File: src/rtl/uart_pkg.sv
// -----------------------------------------------------------------------------
// uart_pkg
// Shared definitions for the UART blocks: receiver FSM state encoding,
// the legal oversampling range and the parity-type encodings.
// -----------------------------------------------------------------------------
package uart_pkg;

    typedef enum logic [2:0] {
        ST_IDLE,
        ST_START,
        ST_DATA,
        ST_PARITY,
        ST_STOP
    } rx_state_e;

    localparam int unsigned PRESC_MIN = 4;
    localparam int unsigned PRESC_MAX = 32;

    localparam logic PAR_EVEN = 1'b0;
    localparam logic PAR_ODD  = 1'b1;

    // A prescale is usable only when it is even and inside the supported range;
    // an odd value would put the middle sample off-centre.
    function automatic logic presc_legal(input int unsigned presc);
        return (presc % 2 == 0) && (presc >= PRESC_MIN) && (presc <= PRESC_MAX);
    endfunction

endpackage

File: src/rtl/uart_rx_if.sv
// -----------------------------------------------------------------------------
// uart_rx_if
// Result bus from the UART receiver to the system controller.
//   data       : last completed byte (held until the next frame completes)
//   data_valid : one-cycle pulse, frame received without error
//   par_err    : one-cycle pulse, parity mismatch
//   stp_err    : one-cycle pulse, stop bit sampled low
// master = receiver side (drives), slave = controller side (observes).
// -----------------------------------------------------------------------------
interface uart_rx_if #(
    parameter int DATA_W = 8
);
    logic [DATA_W-1:0] data;
    logic              data_valid;
    logic              par_err;
    logic              stp_err;

    modport master (output data, output data_valid, output par_err, output stp_err);
    modport slave  (input  data, input  data_valid, input  par_err, input  stp_err);
endinterface

File: src/rtl/uart_rx_sampler.sv
// -----------------------------------------------------------------------------
// uart_rx_sampler
// Per-bit tick counter and 3-sample majority vote.
//   i_ref_clk, i_rst_n : clock, async active-low reset
//   rx_s               : synchronized serial line
//   run                : counter enable; low holds tick_cnt at 0
//   presc              : ticks per bit for the current frame
//   bit_val            : majority of the three samples (valid with bit_strobe)
//   bit_strobe         : decision tick, tick == presc/2+1
//   bit_end            : last tick of the bit, tick == presc-1
// -----------------------------------------------------------------------------
module uart_rx_sampler #(
    parameter int PRESC_W = 6
) (
    input  logic               i_ref_clk,
    input  logic               i_rst_n,
    input  logic               rx_s,
    input  logic               run,
    input  logic [PRESC_W-1:0] presc,
    output logic               bit_val,
    output logic               bit_strobe,
    output logic               bit_end
);

    logic [PRESC_W-1:0] tick_cnt;
    logic [PRESC_W-1:0] half;
    logic               smp_a;
    logic               smp_b;

    assign half       = presc >> 1;
    assign bit_strobe = run && (tick_cnt == half + 1'b1);
    assign bit_end    = run && (tick_cnt == presc - 1'b1);

    // The third sample is the live line value on the decision tick itself.
    assign bit_val = (smp_a & smp_b) | (smp_a & rx_s) | (smp_b & rx_s);

    // NOTE: sequential state uses non-blocking assignments so every register
    // samples pre-edge values regardless of statement order.
    always_ff @(posedge i_ref_clk or negedge i_rst_n) begin
        if (!i_rst_n) begin
            tick_cnt <= '0;
            smp_a    <= 1'b1;
            smp_b    <= 1'b1;
        end else begin
            if (!run || bit_end) tick_cnt <= '0;
            else                 tick_cnt <= tick_cnt + 1'b1;

            if (run && tick_cnt == half - 1'b1) smp_a <= rx_s;
            if (run && tick_cnt == half)        smp_b <= rx_s;
        end
    end

endmodule

File: src/rtl/uart_rx.sv
// -----------------------------------------------------------------------------
// uart_rx
// Oversampling UART receiver. Samples i_rx_in at i_prescale ticks per bit,
// deframes start / DATA_W data bits (LSB first) / optional parity / stop, and
// reports the byte and per-frame error pulses on rx_bus.
//   i_ref_clk, i_rst_n : clock (baud x prescale), async active-low reset
//   i_rx_in            : serial line, idle high, asynchronous
//   i_prescale         : ticks per bit, even 4..32; other values disable RX
//   i_par_en/i_par_typ : parity enable / 0 even, 1 odd
//   rx_bus             : data, data_valid, par_err, stp_err (registered)
// Frame settings are captured at the start edge and held for the whole frame.
// -----------------------------------------------------------------------------
module uart_rx
    import uart_pkg::*;
#(
    parameter int DATA_W  = 8,
    parameter int PRESC_W = 6
) (
    input  logic               i_ref_clk,
    input  logic               i_rst_n,
    input  logic               i_rx_in,
    input  logic [PRESC_W-1:0] i_prescale,
    input  logic               i_par_en,
    input  logic               i_par_typ,
    uart_rx_if.master          rx_bus
);

    localparam int CNT_W = (DATA_W > 1) ? $clog2(DATA_W) : 1;

    rx_state_e          state, state_nxt;
    logic               rx_meta, rx_s;
    logic [PRESC_W-1:0] presc_q;
    logic               pe_q, pt_q;
    logic [CNT_W-1:0]   bit_cnt;
    logic [DATA_W-1:0]  shreg;
    logic               par_fail;
    logic               start_det;
    logic               bit_val, bit_strobe, bit_end;

    logic [DATA_W-1:0]  data_q;
    logic               valid_q, par_err_q, stp_err_q;

    // Two-flop synchronizer; resets to the idle line level so reset release
    // cannot look like a start edge.
    always_ff @(posedge i_ref_clk or negedge i_rst_n) begin
        if (!i_rst_n) begin
            rx_meta <= 1'b1;
            rx_s    <= 1'b1;
        end else begin
            rx_meta <= i_rx_in;
            rx_s    <= rx_meta;
        end
    end

    assign start_det = (state == ST_IDLE) && !rx_s && presc_legal(32'(i_prescale));

    uart_rx_sampler #(.PRESC_W(PRESC_W)) u_sampler (
        .i_ref_clk  (i_ref_clk),
        .i_rst_n    (i_rst_n),
        .rx_s       (rx_s),
        .run        (state != ST_IDLE),
        .presc      (presc_q),
        .bit_val    (bit_val),
        .bit_strobe (bit_strobe),
        .bit_end    (bit_end)
    );

    always_ff @(posedge i_ref_clk or negedge i_rst_n) begin
        if (!i_rst_n) state <= ST_IDLE;
        else          state <= state_nxt;
    end

    // NOTE: state_nxt gets a default before the case so no path leaves it
    // unassigned, which would otherwise infer a latch.
    always_comb begin
        state_nxt = state;
        unique case (state)
            ST_IDLE:   if (start_det) state_nxt = ST_START;
            // A high majority on the start bit is a glitch; checked before
            // bit_end because both coincide when the prescale is 4.
            ST_START:  if (bit_strobe && bit_val) state_nxt = ST_IDLE;
                       else if (bit_end)          state_nxt = ST_DATA;
            ST_DATA:   if (bit_end && bit_cnt == CNT_W'(DATA_W - 1))
                           state_nxt = pe_q ? ST_PARITY : ST_STOP;
            ST_PARITY: if (bit_end) state_nxt = ST_STOP;
            // Leave at the decision tick so back-to-back frames are caught.
            ST_STOP:   if (bit_strobe) state_nxt = ST_IDLE;
            default:   state_nxt = ST_IDLE;
        endcase
    end

    // Frame registers, deserializer and parity check.
    always_ff @(posedge i_ref_clk or negedge i_rst_n) begin
        if (!i_rst_n) begin
            presc_q  <= '0;
            pe_q     <= 1'b0;
            pt_q     <= PAR_EVEN;
            bit_cnt  <= '0;
            shreg    <= '0;
            par_fail <= 1'b0;
        end else begin
            if (start_det) begin
                presc_q  <= i_prescale;
                pe_q     <= i_par_en;
                pt_q     <= i_par_typ;
                bit_cnt  <= '0;
                par_fail <= 1'b0;
            end
            if (state == ST_DATA) begin
                if (bit_strobe) shreg   <= {bit_val, shreg[DATA_W-1:1]};
                if (bit_end)    bit_cnt <= bit_cnt + 1'b1;
            end
            if (state == ST_PARITY && bit_strobe)
                par_fail <= bit_val != ((^shreg) ^ pt_q);
        end
    end

    // Result registers: pulses default low and fire on the stop decision.
    always_ff @(posedge i_ref_clk or negedge i_rst_n) begin
        if (!i_rst_n) begin
            data_q    <= '0;
            valid_q   <= 1'b0;
            par_err_q <= 1'b0;
            stp_err_q <= 1'b0;
        end else begin
            valid_q   <= 1'b0;
            par_err_q <= 1'b0;
            stp_err_q <= 1'b0;
            if (state == ST_STOP && bit_strobe) begin
                data_q    <= shreg;
                stp_err_q <= !bit_val;
                par_err_q <= par_fail;
                valid_q   <= bit_val && !par_fail;
            end
        end
    end

    assign rx_bus.data       = data_q;
    assign rx_bus.data_valid = valid_q;
    assign rx_bus.par_err    = par_err_q;
    assign rx_bus.stp_err    = stp_err_q;

endmodule

File: src/flat_wrapper.sv
// flat-port wrapper written by rule: the top's interface ports become plain ports
module uart_rx_flat import uart_pkg::*;
#(
    parameter int DATA_W  = 8,
    parameter int PRESC_W = 6
)
  (i_ref_clk, i_rst_n, i_rx_in, i_prescale, i_par_en, i_par_typ, rx_bus_data, rx_bus_data_valid, rx_bus_par_err, rx_bus_stp_err);
  uart_rx_if #(.DATA_W(DATA_W)) rx_bus_i ();
  input  logic i_ref_clk;
  input  logic i_rst_n;
  input  logic i_rx_in;
  input  logic [PRESC_W-1:0] i_prescale;
  input  logic i_par_en;
  input  logic i_par_typ;
  output wire logic [$bits(rx_bus_i.data)-1:0] rx_bus_data;
  output wire logic [$bits(rx_bus_i.data_valid)-1:0] rx_bus_data_valid;
  output wire logic [$bits(rx_bus_i.par_err)-1:0] rx_bus_par_err;
  output wire logic [$bits(rx_bus_i.stp_err)-1:0] rx_bus_stp_err;
  assign rx_bus_data = rx_bus_i.data;
  assign rx_bus_data_valid = rx_bus_i.data_valid;
  assign rx_bus_par_err = rx_bus_i.par_err;
  assign rx_bus_stp_err = rx_bus_i.stp_err;
  uart_rx #(.DATA_W(DATA_W), .PRESC_W(PRESC_W)) u_core (.i_ref_clk(i_ref_clk), .i_rst_n(i_rst_n), .i_rx_in(i_rx_in), .i_prescale(i_prescale), .i_par_en(i_par_en), .i_par_typ(i_par_typ), .rx_bus(rx_bus_i));
endmodule
File: config.mk
export PLATFORM = ihp-sg13g2
export DESIGN_NAME = uart_rx_flat
export DESIGN_NICKNAME = d
export VERILOG_FILES = /design/src/rtl/uart_pkg.sv /design/src/rtl/uart_rx_if.sv /design/src/rtl/uart_rx_sampler.sv /design/src/rtl/uart_rx.sv /design/src/flat_wrapper.sv
export SDC_FILE = /design/constraint.sdc
export NUM_CORES = 1
export LEC_CHECK = 0
export BUFFER_PORTS_ARGS = -buffer_cell sg13g2_buf_4
export CORE_UTILIZATION = 59
export CTS_CLUSTER_SIZE = 4
export DETAILED_ROUTE_END_ITERATION = 8
export GPL_ROUTABILITY_DRIVEN = 0
export PLACE_DENSITY = 0.81
export SYNTH_ARGS = -nofsm -noshare
export SYNTH_HDL_FRONTEND = slang
export SYNTH_HIERARCHICAL = 1
export SYNTH_SLANG_ARGS = --single-unit
export TNS_END_PERCENT = 5
File: constraint.sdc
create_clock -name i_ref_clk -period 2.1 [get_ports i_ref_clk]
set_clock_uncertainty 0.15 [all_clocks]
set_input_delay 0 -clock i_ref_clk [delete_from_list [all_inputs] [get_ports i_ref_clk]]
set_output_delay 0 -clock i_ref_clk [all_outputs]
set_load 0.02 [all_outputs]
File: ihp-sg13g2_excerpts/config.mk
# Some lines of ihp-sg13g2/config.mk
# A value set with ?= is a default, which the design's own settings replace.
export DONT_USE_CELLS += \
sg13g2_lgcp_1 \
sg13g2_sighold \
sg13g2_slgcp_1 \
sg13g2_dfrbp_2
export CORE_MARGIN ?= 17.5
export PLACE_DENSITY ?= 0.65
export MIN_ROUTING_LAYER    ?= Metal2
export MAX_ROUTING_LAYER    ?= Metal5
File: ihp-sg13g2_excerpts/tech.lef
# Some lines of ihp-sg13g2/lef/sg13g2_tech.lef
LAYER Metal1
  TYPE ROUTING ;
  DIRECTION HORIZONTAL ;
  PITCH 0.42 ;
  WIDTH 0.16 ;
END Metal1
LAYER Metal2
  TYPE ROUTING ;
  DIRECTION VERTICAL ;
  PITCH 0.48 ;
  WIDTH 0.20 ;
END Metal2
LAYER Metal3
  TYPE ROUTING ;
  DIRECTION HORIZONTAL ;
  PITCH 0.42 ;
  WIDTH 0.20 ;
END Metal3
LAYER Metal4
  TYPE ROUTING ;
  DIRECTION VERTICAL ;
  PITCH 0.48 ;
  WIDTH 0.20 ;
END Metal4
LAYER Metal5
  TYPE ROUTING ;
  DIRECTION HORIZONTAL ;
  PITCH 0.42 ;
  WIDTH 0.20 ;
END Metal5
# Some lines of ihp-sg13g2/lef/sg13g2_stdcell.lef
SITE CoreSite
  CLASS CORE ;
  SIZE 0.48 BY 3.78 ;
END CoreSite
File: ihp-sg13g2_excerpts/setRC.tcl
# Some lines of ihp-sg13g2/setRC.tcl
# Resistance in kohm and capacitance in pF, per um of wire. Final timing uses extracted values instead.
set_layer_rc -layer Metal2 -resistance 2.53519E-03 -capacitance 1.69121E-04
set_layer_rc -layer Metal3 -resistance 1.54329E-03 -capacitance 1.82832E-04
set_layer_rc -layer Metal4 -resistance 6.31424E-04 -capacitance 1.66454E-04
set_layer_rc -layer Metal5 -resistance 6.84051E-04 -capacitance 8.57431E-05
set_wire_rc -signal -resistance 2.07259E-03 -capacitance 1.73072E-04
set_wire_rc -clock -resistance 2.48603E-03 -capacitance 1.44812E-04
File: ihp-sg13g2_excerpts/cells.lib
/* Parts of the Liberty data used for synthesis and timing (excerpt, values as in the source).
   Cells: for some kinds of gate, the type with the most total area after synthesis of run 1. It
   also covers part of the worst setup path after synthesis of run 1. Delay tables are given for
   some arcs of that path. The other tables are samples, cut to their first index points. Everything
   else is left out. */
/* ihp-sg13g2/lib/sg13g2_stdcell_typ_1p20V_25C.lib */
library (sg13g2_stdcell_typ_1p20V_25C) {
  delay_model : table_lookup;
  capacitive_load_unit (1,pf);
  leakage_power_unit : "1pW";
  time_unit : "1ns";
  voltage_unit : "1V";
  nom_temperature : 25;
  nom_voltage : 1.2;
  operating_conditions (sg13g2_stdcell_typ_1p20V_25C) {
    process : 1;
    temperature : 25;
    voltage : 1.2;
  }
  lu_table_template (TIMING_DELAY_7x7ds1) {
    variable_1 : input_net_transition;
    variable_2 : total_output_net_capacitance;
  }
  power_lut_template (passive_POWER_7x1ds1) {
    variable_1 : input_transition_time;
  }
  cell (sg13g2_a21oi_1) {
    area : 9.072;
    pin (Y) {
      direction : "output";
      function : "!((A1*A2)+B1)";
      max_capacitance : 0.3;
      timing () {
        related_pin : "A2";
        timing_sense : negative_unate;
        timing_type : combinational;
        cell_fall (TIMING_DELAY_7x7ds1) {
          index_1 ("0.0186, 0.0966, 0.174, 0.3294, 0.6408, 1.263, 2.5074");
          index_2 ("0.001, 0.0234, 0.039, 0.0648, 0.108, 0.18, 0.3");
          values ( \
            "0.0437264, 0.138243, 0.202253, 0.307777, 0.484323, 0.777835, 1.26719", \
            "0.0725252, 0.175583, 0.240124, 0.345771, 0.522307, 0.816419, 1.30523", \
            "0.0914559, 0.207923, 0.275062, 0.381905, 0.558629, 0.85247, 1.34211", \
            "0.117786, 0.261257, 0.336195, 0.449849, 0.629933, 0.924408, 1.41415", \
            "0.153592, 0.344823, 0.436272, 0.566693, 0.762833, 1.06775, 1.55973", \
            "0.200996, 0.46861, 0.587389, 0.752247, 0.983912, 1.32493, 1.84301", \
            "0.265774, 0.637842, 0.805929, 1.027, 1.32473, 1.73945, 2.33171" \
          );
        }
      }
    }
    pin (A1) {
      direction : "input";
      capacitance : 0.00301392;
    }
    pin (A2) {
      direction : "input";
      capacitance : 0.00304949;
    }
    pin (B1) {
      direction : "input";
      capacitance : 0.00287829;
    }
  }
  cell (sg13g2_dfrbpq_1) {
    area : 48.9888;
    cell_leakage_power : 510.516;
    pin (Q) {
      direction : "output";
      function : "IQ";
      max_capacitance : 0.3;
    }
    pin (CLK) {
      direction : "input";
      capacitance : 0.00276968;
      internal_power () {
        rise_power (passive_POWER_7x1ds1) {
          index_1 ("0.0186, 0.0966");
          values ( \
            "0.0110468, 0.0106605" \
          );
        }
      }
    }
    pin (D) {
      direction : "input";
      capacitance : 0.00141962;
    }
    pin (RESET_B) {
      direction : "input";
      capacitance : 0.00508666;
    }
    ff (IQ,IQN) {
      clear : "RESET_B'";
      clocked_on : "CLK";
      next_state : "D";
    }
  }
  cell (sg13g2_mux2_1) {
    area : 18.144;
    cell_leakage_power : 246.339;
    pin (X) {
      direction : "output";
      function : "(!S*A0)+(S*A1)";
      max_capacitance : 0.3;
    }
    pin (A0) {
      direction : "input";
      capacitance : 0.00278055;
    }
    pin (A1) {
      direction : "input";
      capacitance : 0.00288461;
    }
    pin (S) {
      direction : "input";
      capacitance : 0.00505031;
    }
  }
  cell (sg13g2_nand2_1) {
    area : 7.2576;
    pin (Y) {
      direction : "output";
      function : "!(A*B)";
      max_capacitance : 0.3;
      timing () {
        related_pin : "A";
        timing_sense : negative_unate;
        timing_type : combinational;
        cell_fall (TIMING_DELAY_7x7ds1) {
          index_1 ("0.0186, 0.0966, 0.174, 0.3294, 0.6408, 1.263, 2.5074");
          index_2 ("0.001, 0.0234, 0.039, 0.0648, 0.108, 0.18, 0.3");
          values ( \
            "0.0301493, 0.124142, 0.187883, 0.29313, 0.469409, 0.762919, 1.25192", \
            "0.0529312, 0.165599, 0.230177, 0.335584, 0.511926, 0.805905, 1.2946", \
            "0.0657727, 0.201198, 0.27019, 0.377409, 0.55381, 0.84744, 1.33675", \
            "0.083334, 0.257155, 0.338092, 0.455491, 0.636576, 0.930417, 1.41947", \
            "0.108238, 0.339725, 0.442995, 0.58445, 0.789091, 1.09727, 1.58804", \
            "0.142924, 0.458353, 0.594399, 0.778627, 1.03151, 1.38982, 1.91688", \
            "0.191579, 0.617376, 0.80621, 1.05328, 1.38733, 1.84044, 2.47157" \
          );
        }
      }
    }
    pin (A) {
      direction : "input";
      capacitance : 0.00288593;
    }
    pin (B) {
      direction : "input";
      capacitance : 0.00297812;
    }
  }
  cell (sg13g2_xnor2_1) {
    area : 14.5152;
    cell_leakage_power : 194.767;
    pin (Y) {
      direction : "output";
      function : "!(A^B)";
      max_capacitance : 0.3;
    }
    pin (A) {
      direction : "input";
      capacitance : 0.00562179;
    }
    pin (B) {
      direction : "input";
      capacitance : 0.00508831;
    }
  }
}
Cells and area after synthesis of run 1, for the excerpt's cell types
{ "synth_cell_usage": {"columns": ["lib_cell", "count", "area_um2"], "rows": [
  ["dfrbpq_1", 44, 2155.5],
  ["mux2_1", 28, 508.0],
  ["xnor2_1", 17, 246.8],
  ["nand2_1", 7, 50.8],
  ["a21oi_1", 5, 45.4],
  ["other types (29)", 124, 1340.7],
  ["all cells", 225, 4347.2]
]} }

Slew, load and delay along the worst setup path after synthesis of run 1
Ideal clock, no wire load.
{ "synth_launch": {"path_kind": "reg2reg", "launch_clk_at_ns": 0.0000} }
{ "synth_arcs": {"columns": ["lib_cell", "arc", "edge_in_out", "input_slew_ns", "fanout", "load_cap_pF", "arc_delay_ns", "out_arrival_ns"], "rows": [
  ["dfrbpq_1", "CLK to Q", "rise to rise", 0.0000, 6, 0.0256, 0.2186, 0.2186],
  ["xor2_1", "B to X", "rise to rise", 0.1119, 6, 0.0192, 0.2166, 0.4351],
  ["nand2b_1", "B to Y", "rise to fall", 0.1862, 1, 0.0031, 0.0888, 0.5239],
  ["o21ai_1", "B1 to Y", "fall to rise", 0.0519, 1, 0.0031, 0.0444, 0.5683],
  ["a21oi_1", "A2 to Y", "rise to fall", 0.0843, 1, 0.0030, 0.0773, 0.6456],
  ["nor3_1", "A to Y", "fall to rise", 0.0454, 5, 0.0171, 0.2289, 0.8745],
  ["nand2_1", "A to Y", "rise to fall", 0.2486, 2, 0.0059, 0.1076, 0.9821],
  ["a21oi_1", "A2 to Y", "fall to rise", 0.0830, 1, 0.0030, 0.0903, 1.0724],
  ["nor2_1", "B to Y", "rise to fall", 0.0611, 1, 0.0030, 0.0392, 1.1116],
  ["a22oi_1", "B2 to Y", "fall to rise", 0.0391, 2, 0.0076, 0.0960, 1.2076],
  ["mux2_1", "S to X", "rise to fall", 0.1052, 1, 0.0014, 0.1756, 1.3833]
]} }
{ "synth_capture": {"arrival_time_ns": 1.3833, "required_time_ns": 1.8282, "setup_slack_ns": 0.4449} }

==> results of run 1 <==
layout by cell type, fill, tap and decap left out, types with 9 or more instances in the layout:
cell type | Yosys | layout
inv_1 | 9 | 13
dlygate4sd3_1 | 0 | 12
xor2_1 | 10 | 10
nor2_1 | 20 | 20
xnor2_1 | 17 | 17
o21ai_1 | 9 | 9
buf_4 | 1 | 30
nor2b_1 | 11 | 11
buf_1 | 0 | 17
dfrbpq_1 | 44 | 44
mux2_1 | 28 | 28
area by class of cell:
| cell class | instances | area, um2 |
|---|---|---|
| fillers | 311 | 2160 |
| flip-flops and latches | 44 | 2160 |
| multi-input cells | 162 | 1950 |
| repair buffers | 51 | 633 |
| clock buffers | 9 | 131 |
| inverters | 10 | 56.2 |
| clock inverters | 4 | 21.8 |
cells by family after synthesis:
logic type      count (synthesis)
simple gates                   83
flops                          44
mux                            30
xor+xnor                       27
compound gates                 22
buf+inv                        19
sequential cells by signal (all words and copies together) (netlist names):
name                       flops
u_core/rx_bus.data_valid       1
u_core/u_sampler/tick_cnt      6
u_core/rx_s                    1
u_core/pt_q                    1
u_core/shreg                   8
u_core/rx_bus.data             8
u_core/rx_meta                 1
u_core/bit_cnt                 3
u_core/pe_q                    1
u_core/u_sampler/smp_b         1
u_core/par_fail                1
u_core/u_sampler/smp_a         1
u_core/rx_bus.par_err          1
u_core/state                   3
u_core/rx_bus.stp_err          1
u_core/presc_q                 6
routing by layer:
metal / up-vias / global-route usage (%)
Metal5: - / 0
Metal4: 0 / 0
Metal3: 49 / 10.1
Metal2: 703 / 16.8
Metal1: 912 / -
worst max-delay path, cell delays in order, from the launching register on:
cell      delay, ns
dfrbpq_1       0.28
xor2_1         0.30
nand2b_1       0.11
o21ai_1        0.05
a21oi_1        0.09
nor3_1         0.26
nand2_1        0.13
a21oi_1        0.10
nor2_1         0.04
a22oi_1        0.12
mux2_1         0.19
final timing paths:
check | start | depth (start not counted) | endpoint
worst min-delay path | u_core/rx_meta | 0 | u_core/rx_s
max in group asynchronous | i_rst_n | 4 | u_core/shreg[7]
worst max-delay path | u_core/presc_q[4] | 10 | u_core/state[0]
worst min register to register | u_core/rx_meta | 0 | u_core/rx_s
min in group asynchronous | i_rst_n | 2 | u_core/presc_q[3]
worst max register to register | u_core/presc_q[4] | 10 | u_core/state[0]
stage by stage:
step / util [%] / std cells / total power (W)
finish: 69.6 / 280 / 0.00260
global route: 69.6 / 280 / 0.00275
CTS: 69.6 / 280 / 0.00261
floorplan: - / 225 / 0.00217
detailed placement: 64.7 / 255 / 0.00223
global placement: 64.7 / 255 / 0.00220
cells in the mapped netlist (all sizes together):
| master | number |
|---|---|
| and3 | 1 |
| and2 | 1 |
| or3 | 2 |
| nor4 | 2 |
| nand4 | 4 |
| nand3 | 8 |
| nor3 | 10 |
| mux2 | 30 |
| a21oi | 5 |
| a22oi | 3 |
| nand3b | 4 |
| o21ai | 9 |
| nand2 | 8 |
| inv | 10 |
| buf | 9 |
| xor2 | 10 |
| xnor2 | 17 |
| nor2b | 13 |
| a221oi | 1 |
| dfrbpq | 44 |
| a21o | 4 |
| or2 | 1 |
| nand2b | 8 |
| and4 | 1 |
| nor2 | 20 |
report_power, final:
group | switching, W | internal, W
registers | 0.000124 | 0.00136
clock network | 0.000181 | 0.000163
logic | 0.000366 | 0.000409
total | 0.000670 | 0.00193
==> out/qor.csv, run 1 <==
metric;value;unit
outcome;completed;
netlist_area;4350;um2
grt_pass1_wl;10500;um
critPathLaunchType;register;
synth_compound_area_share;5.21;%
slew_headroom;83.0;%
overflow;0;
syn_area_per_cell;19.3;um2
wl_per_cell;22.5;um
fin_tns_setup;0;ns
drt_iter0_drc;131;
route.metal4.wl;231;um
synthTopCellsByArea;dfrbpq_1 (50%), mux2_1 (12%), xnor2_1 (5.7%), buf_8 (3.8%), nor2_1 (3.3%);
finalHoldViolCount;0;
power_density;526;nW/um2
antenna_left;0;
tap-cell-count;0;
synth.ff_latch_count;44;
dr.pass1.iters;4;
diodes;0;
clk_latency;0.23;ns
dpl.hpwl;4800;um
muxShareOfSynthArea;12.6;%
gr-usage-all-layers;6.53;%
clock_sinks;44;
drc_errors;0;
layout_min_cycle_time;1.93;ns
path_max_fanout;6;
maxSlewViolCount;0;
grt_pass1_vias;1725;
setup_violations;0;
design_area;4940;um2
vias;1664;
wl_metal3;2680;um
initial_core_util;61.2;%
fmax;517;MHz
crit_required;2.06;ns
hp-class;reg -> reg;
cts-buffers-inserted;9;
synth_xor_area_share;9.02;%
antenna_found_initial;0;
tritoncts;built;
wl_metal2;3390;um
ys_seq_area_share;49.6;%
die_w;121;um
synthCells;225;
worst_setup_path_end_kind;register;
critical_path_class;reg -> reg;
drv_fanout;0;
hold_ws;0.0535;ns
drive_above_1_share;14.6;%
synth.distinct_cells;34;
yosys_warnings;5;
synth_comb_area_leader;simple AND/OR/NAND/NOR gates;
dr.max_layer_used;Metal4;
postCtsSetupRepairBufs;0;
die_area;14600;um2
rsz0062_at_grt;no;
placementRows;22;
postCtsResizedCells;0;
yosysTopAreaCell;dfrbpq_1;
wirelength;6310;um
io_pins;22;
syn_nets;236;
layout.nets;289;
clk_pin_slew;0.04;ns
ctsHoldBuffers;12;
worst_slew_pin_slew;0.426;ns
layout_setup_ws;0.167;ns
grt_max_degree;9;
ctsHtreeMaxLevel;3;
area.growth.synth_to_final;13.7;%
cellLeakagePower;170;nW
fin_crit_sh;92.0;%
maxCapViolCount;0;
rrSetupSlack;0.17;ns
viasPerCell;5.94;
die_h;121;um
clock-root-buffer;buf_4;
pre_cts_slack;0.206;ns
synth_top_cell_area_share;49.6;%
arrival;1.89;ns
peakVddDrop;6.84;mV
synth-simple-area-share;17.9;%
dpl_cell_area;4600;um2
io_buffers;21;
core;7110;um2
cts.path.max_buffers;2;
Note: power is estimated with default switching activity, not from simulation.
==> run 2: changes to the inputs <==
- CELL_PAD_IN_SITES_DETAIL_PLACEMENT: not set -> 1
- CELL_PAD_IN_SITES_GLOBAL_PLACEMENT: not set -> 2
- CORE_UTILIZATION: 59 -> 42
- PLACE_DENSITY: 0.81 -> not set
- PLACE_DENSITY_LB_ADDON: not set -> 0.1
- REMOVE_ABC_BUFFERS: not set -> 1
==> out/qor.csv, run 2 (synthesized netlist as in run 1, its figures left out) <==
metric;value;unit;change
viasPerCell;6.03;;+1.5%
wl_per_cell;25.5;um;+13%
fin_crit_sh;89.3;%;-2.8 points
drv_fanout;0;;unchanged
fmax;533;MHz;+3.1%
maxSlewViolCount;0;;unchanged
die_w;137;um;+13%
placementRows;26;;+18%
drc_errors;0;;unchanged
dpl.cell_count;254;;-0.39%
peakVddDrop;3.68;mV;-46%
clk_latency;0.23;ns;about the same
io_pins;22;;unchanged
dpl.hpwl;5450;um;+14%
clk_pin_slew;0.05;ns;about the same
dpl_cell_area;4590;um2;about the same
tap-cell-count;0;;unchanged
grt_pass1_vias;1903;;+10%
layout_setup_ws;0.226;ns;+0.0582 ns
critPathSlowestCell;dfrbpq_1;;
hp-class;reg -> reg;;
grt_max_degree;9;;unchanged
ctsHtreeMaxLevel;3;;unchanged
cp_top_family;simple AND/OR/NAND/NOR gates;;
cts.path.max_buffers;2;;unchanged
rr_worst_depth;9;;-1
final_cell_mix;dfrbpq_1 (44), buf_4 (30), mux2_1 (28), nor2_1 (20), xnor2_1 (17);;
postCtsResizedCells;0;;unchanged
design_area;4940;um2;about the same
final_cells;279;;-0.36%
worst_setup_path_end_kind;register;;
critical_path_class;reg -> reg;;
slowest_delay;0.24;ns;-0.06 ns
layout.nets;288;;-0.35%
overflow;0;;unchanged
core;9950;um2;+40%
fill_cells;636;;+100%
path_buf_inv;2;;+2
rrSetupSlack;0.23;ns;+0.06 ns
crit_cells;9;;-1
power_density;531;nW/um2;+0.84%
vias;1683;;+1.1%
io_buffers;21;;unchanged
wirelength;7100;um;+13%
tritoncts;built;;
rsz0062_at_grt;no;;
finalHoldViolCount;0;;unchanged
cts-buffers-inserted;9;;unchanged
crit_required;2.07;ns;about the same
grt_pass1_wl;11800;um;+13%
slew_headroom;85.1;%;+2.1 points
mostFrequentLayoutCell;dfrbpq_1;;
arrival;1.84;ns;-0.05 ns
maxCapViolCount;0;;unchanged
cellLeakagePower;322;nW;+89%
whs_path_depth;0;;unchanged
die_h;137;um;+13%
clock_sinks;44;;unchanged
die_area;18700;um2;+28%
clock-root-buffer;buf_4;;
area.growth.synth_to_final;13.6;%;about the same
setup_violations;0;;unchanged
pre_cts_slack;0.246;ns;+0.0393 ns
antenna_left;0;;unchanged
antenna_found_initial;0;;unchanged
layout_min_cycle_time;1.87;ns;-0.0582 ns
path_max_fanout;8;;+2
critPathLaunchType;register;;
dr.pass1.iters;4;;unchanged
fin_tns_setup;0;ns;unchanged
drt_iter0_drc;67;;-49%
gr-usage-all-layers;5.76;%;-0.77 points
outcome;completed;;
initial_core_util;43.7;%;-18 points
worst_slew_pin_slew;0.374;ns;-0.0521 ns
worstPathCellList;buf_2, nor3_1, nand3_1, a221oi_1, and3_1, inv_1, a21o_1, a22oi_1, mux2_1;;
diodes;0;;unchanged
drive_above_1_share;15.4;%;+0.77 points
[run 2: worst register-to-register path, stage delays in order, from the launching register on]
cell and delay, ns:
dfrbpq_1 0.24, buf_2 0.14, nor3_1 0.14, nand3_1 0.13
a221oi_1 0.21, and3_1 0.24, inv_1 0.05, a21o_1 0.12
a22oi_1 0.13, mux2_1 0.19
[run 2: where the power goes]
group / total, W / internal (W) / switching [W]
clock network: 0.000348 / 0.000163 / 0.000185
registers: 0.00149 / 0.00136 / 0.000134
logic: 0.000780 / 0.000405 / 0.000375
total: 0.00262 / 0.00193 / 0.000694
[run 2: per-layer routing]
layer   GRT usage [%]  part of all wire, %  wire length (um)
Metal4              0                 0.23                16
Metal3           8.78                   42              2970
Metal2           15.0                   58              4120
Metal5              0                    0                 0
[run 2: what timing repair did]
item / CTS / global route
setup buffers: 0 / 0
endpoints found under the hold margin: 16 / 0
hold buffers: 12 / 0
[run 2: final timing paths]
| kind | from | endpoint |
|---|---|---|
| max reg2reg | u_core/presc_q[2] | u_core/state[0] |
| min in group asynchronous | i_rst_n | u_core/presc_q[4] |
| max in group asynchronous | i_rst_n | u_core/rx_bus.data[2] |
| max | u_core/presc_q[2] | u_core/state[0] |
| min reg2reg | u_core/rx_meta | u_core/rx_s |
| min | u_core/rx_meta | u_core/rx_s |
[run 2: area by class of cell]
type	instances	area, um2	area share [%]
clock buffers	9	131	2.64
clock inverters	4	21.8	0.441
inverters	10	56.2	1.14
multi-input cells	162	1950	39.4
flip-flops and latches	44	2160	43.6
repair buffers	50	630	12.7
[run 2: metrics by stage]
step / utilization [%] / hold WS, ns / power (W)
global placement: 46.1 / -0.0272 / 0.00222
detailed placement: 46.1 / -0.0218 / 0.00225
floorplan: - / -0.0992 / 0.00204
finish: 49.6 / 0.0482 / 0.00262
CTS: 49.6 / 0.0534 / 0.00264
global route: 49.6 / 0.0634 / 0.00279
==> run 3: changes to the inputs <==
- CORE_UTILIZATION: 42 -> 45
- GPL_ROUTABILITY_DRIVEN: 0 -> not set
- clock period: 2.1 -> 2.4 ns (I/O delays scaled with it)
==> out/qor.csv, run 3 (synthesized netlist as in run 1, its figures left out) <==
metric;value;unit;change
diodes;0;;unchanged
startpoint;u_core/presc_q[1];;
grt_pass1_vias;1796;;-5.6%
maxCapViolCount;0;;unchanged
setup_violations;0;;unchanged
tritoncts;built;;
rsz0062_at_grt;no;;
die_h;133;um;-2.5%
wl_metal2;4240;um;+3.0%
io_buffers;21;;unchanged
r2r-start;u_core/presc_q[1];;
wl_metal3;2870;um;-3.2%
gr-usage-all-layers;5.91;%;+0.15 points
path_max_fanout;8;;unchanged
mostFrequentLayoutCell;dfrbpq_1;;
vias;1666;;-1.0%
drc_errors;0;;unchanged
swShare;26.9;%;+0.41 points
drive_above_1_share;14.5;%;-0.92 points
final_cell_mix;dfrbpq_1 (44), buf_4 (30), mux2_1 (28), nor2_1 (20), xnor2_1 (17);;
peakVddDrop;5.14;mV;+39%
critical_path_class;reg -> reg;;
layout_min_cycle_time;2.03;ns;+0.152 ns
final_cells;276;;-1.1%
drt_iter0_drc;89;;+33%
die_area;17800;um2;-5.0%
regToRegEndpoint;u_core/rx_bus.data[0];;
worst_slew_pin_slew;0.318;ns;-0.0558 ns
grt_pass1_wl;11600;um;-1.2%
whs_path_depth;0;;unchanged
hold_end;u_core/rx_s;;
critPathLaunchType;register;;
worst_setup_path_end_kind;register;;
cellLeakagePower;275;nW;-15%
initial_core_util;47.0;%;+3.3 points
switchingPower;0.000615;W;-11%
dpl.hpwl;5430;um;-0.42%
seqPwrFrac;57.4;%;+0.4 points
wl_per_cell;25.9;um;+1.9%
tap-cell-count;0;;unchanged
ctsHtreeMaxLevel;3;;unchanged
internal_power;0.00167;W;-13%
postCtsResizedCells;0;;unchanged
dpl_cell_area;4570;um2;-0.43%
overflow;0;;unchanged
cp_top_family;simple AND/OR/NAND/NOR gates;;
viasPerCell;6.04;;about the same
gp_congestion;0.477;;
crit_required;2.37;ns;+0.30 ns
worstPathCellList;buf_1, nand2_1, a21oi_1, nor2b_1, a21oi_1, nor3_1, nand3_1, buf_1, mux2_1;;
cts.path.max_buffers;2;;unchanged
die_w;133;um;-2.5%
outcome;completed;;
antenna_left;0;;unchanged
p_comb_share;29.2;%;-0.6 points
clock_sinks;44;;unchanged
dr.pass1.iters;4;;unchanged
p_clk_share;13.4;%;about the same
fin_tns_setup;0;ns;unchanged
clk_pin_slew;0.05;ns;about the same
path_buf_inv;2;;unchanged
grt_max_degree;9;;unchanged
area.growth.synth_to_final;12.8;%;
design_area;4900;um2;-0.73%
layout.nets;285;;-1.0%
wirelength;7160;um;+0.77%
route.metal4.wl;36;um;+130%
core;9250;um2;-7.0%
clk_latency;0.23;ns;about the same
placementRows;25;;-3.8%
fmax;493;MHz;-7.5%
hp-class;reg -> reg;;
rrSetupSlack;0.37;ns;+0.15 ns
critPathSlowestCell;nor3_1;;
power_density;467;nW/um2;-12%
io_pins;22;;unchanged
drv_fanout;0;;unchanged
rr_worst_depth;9;;unchanged
maxSlewViolCount;0;;unchanged
fin_crit_sh;84.4;%;-4.8 points
dpl.cell_count;252;;-0.79%
slowest_delay;0.29;ns;+0.05 ns
min_from;u_core/rx_meta;;
slew_headroom;87.3;%;+2.2 points
finalHoldViolCount;0;;unchanged
cts-buffers-inserted;9;;unchanged
clock-root-buffer;buf_4;;
antenna_found_initial;0;;unchanged
arrival;1.99;ns;+0.15 ns
fill_cells;600;;-5.7%
run 3: cell types whose count changed in the layout (fill, tap and decap cells not counted), sizes merged:
| cell | change |
|---|---|
| buf | -2 |
| dlygate4sd3 | -1 |
run 3: repair_timing:
| action | CTS | global route |
|---|---|---|
| hold buffers | 11 | 0 |
| setup buffers | 0 | 0 |
| hold endpoints to repair | 18 | 0 |
run 3: how the worst max path moves through the flow:
| stage | depth (start not counted) | endpoint | slack (ns) |
|---|---|---|---|
| after floorplan | 7 | u_core/rx_bus.data[0] | 0.60 |
| after global placement | 9 | u_core/rx_bus.data[1] | 0.48 |
| after detailed placement | 9 | u_core/rx_bus.data[0] | 0.38 |
| after CTS | 9 | u_core/rx_bus.data[0] | 0.36 |
| after global routing | 9 | u_core/rx_bus.data[3] | 0.19 |
| final | 9 | u_core/rx_bus.data[0] | 0.37 |
run 3: cell type report:
type | count | area [um2] | area share (%)
flip-flops and latches | 44 | 2160 | 44.0
multi-input cells | 162 | 1950 | 39.7
repair buffers | 47 | 593 | 12.1
clock buffers | 9 | 131 | 2.66
inverters | 10 | 56.2 | 1.15
clock inverters | 4 | 21.8 | 0.444
run 3: worst reg2reg max path: stages, from the launching register on:
cell and delay [ns]:
dfrbpq_1 0.26, buf_1 0.19, nand2_1 0.13, a21oi_1 0.10, nor2b_1 0.12, a21oi_1 0.05, nor3_1 0.29, nand3_1 0.23
buf_1 0.22, mux2_1 0.17
run 3: layer usage:
layer,up-vias,part of all wire [%],global-route usage [%]
Metal1,898,-,-
Metal2,755,59,16.7
Metal3,11,40,8.02
Metal4,2,0.50,0
Metal5,-,0.084,0
run 3: through the flow:
stage | total power (W) | setup WS (ns) | hold slack, ns | utilization (%)
floorplan | 0.00179 | 0.600 | -0.0992 | -
global placement | 0.00194 | 0.480 | -0.0282 | 49.4
detailed placement | 0.00197 | 0.377 | -0.0260 | 49.4
CTS | 0.00230 | 0.357 | 0.0485 | 53.0
global route | 0.00243 | 0.193 | 0.0550 | 53.0
finish | 0.00229 | 0.373 | 0.0466 | 53.0
run 3: power by group through the flow:
stage	clock network (W)	logic (W)	registers (W)
3_5_place_dp	0	0.000645	0.00133
3_3_place_gp	0	0.000621	0.00132
4_1_cts	0.000317	0.000668	0.00132
2_1_floorplan	0	0.000468	0.00132
5_1_grt	0.000350	0.000743	0.00133
6_report	0.000307	0.000668	0.00131
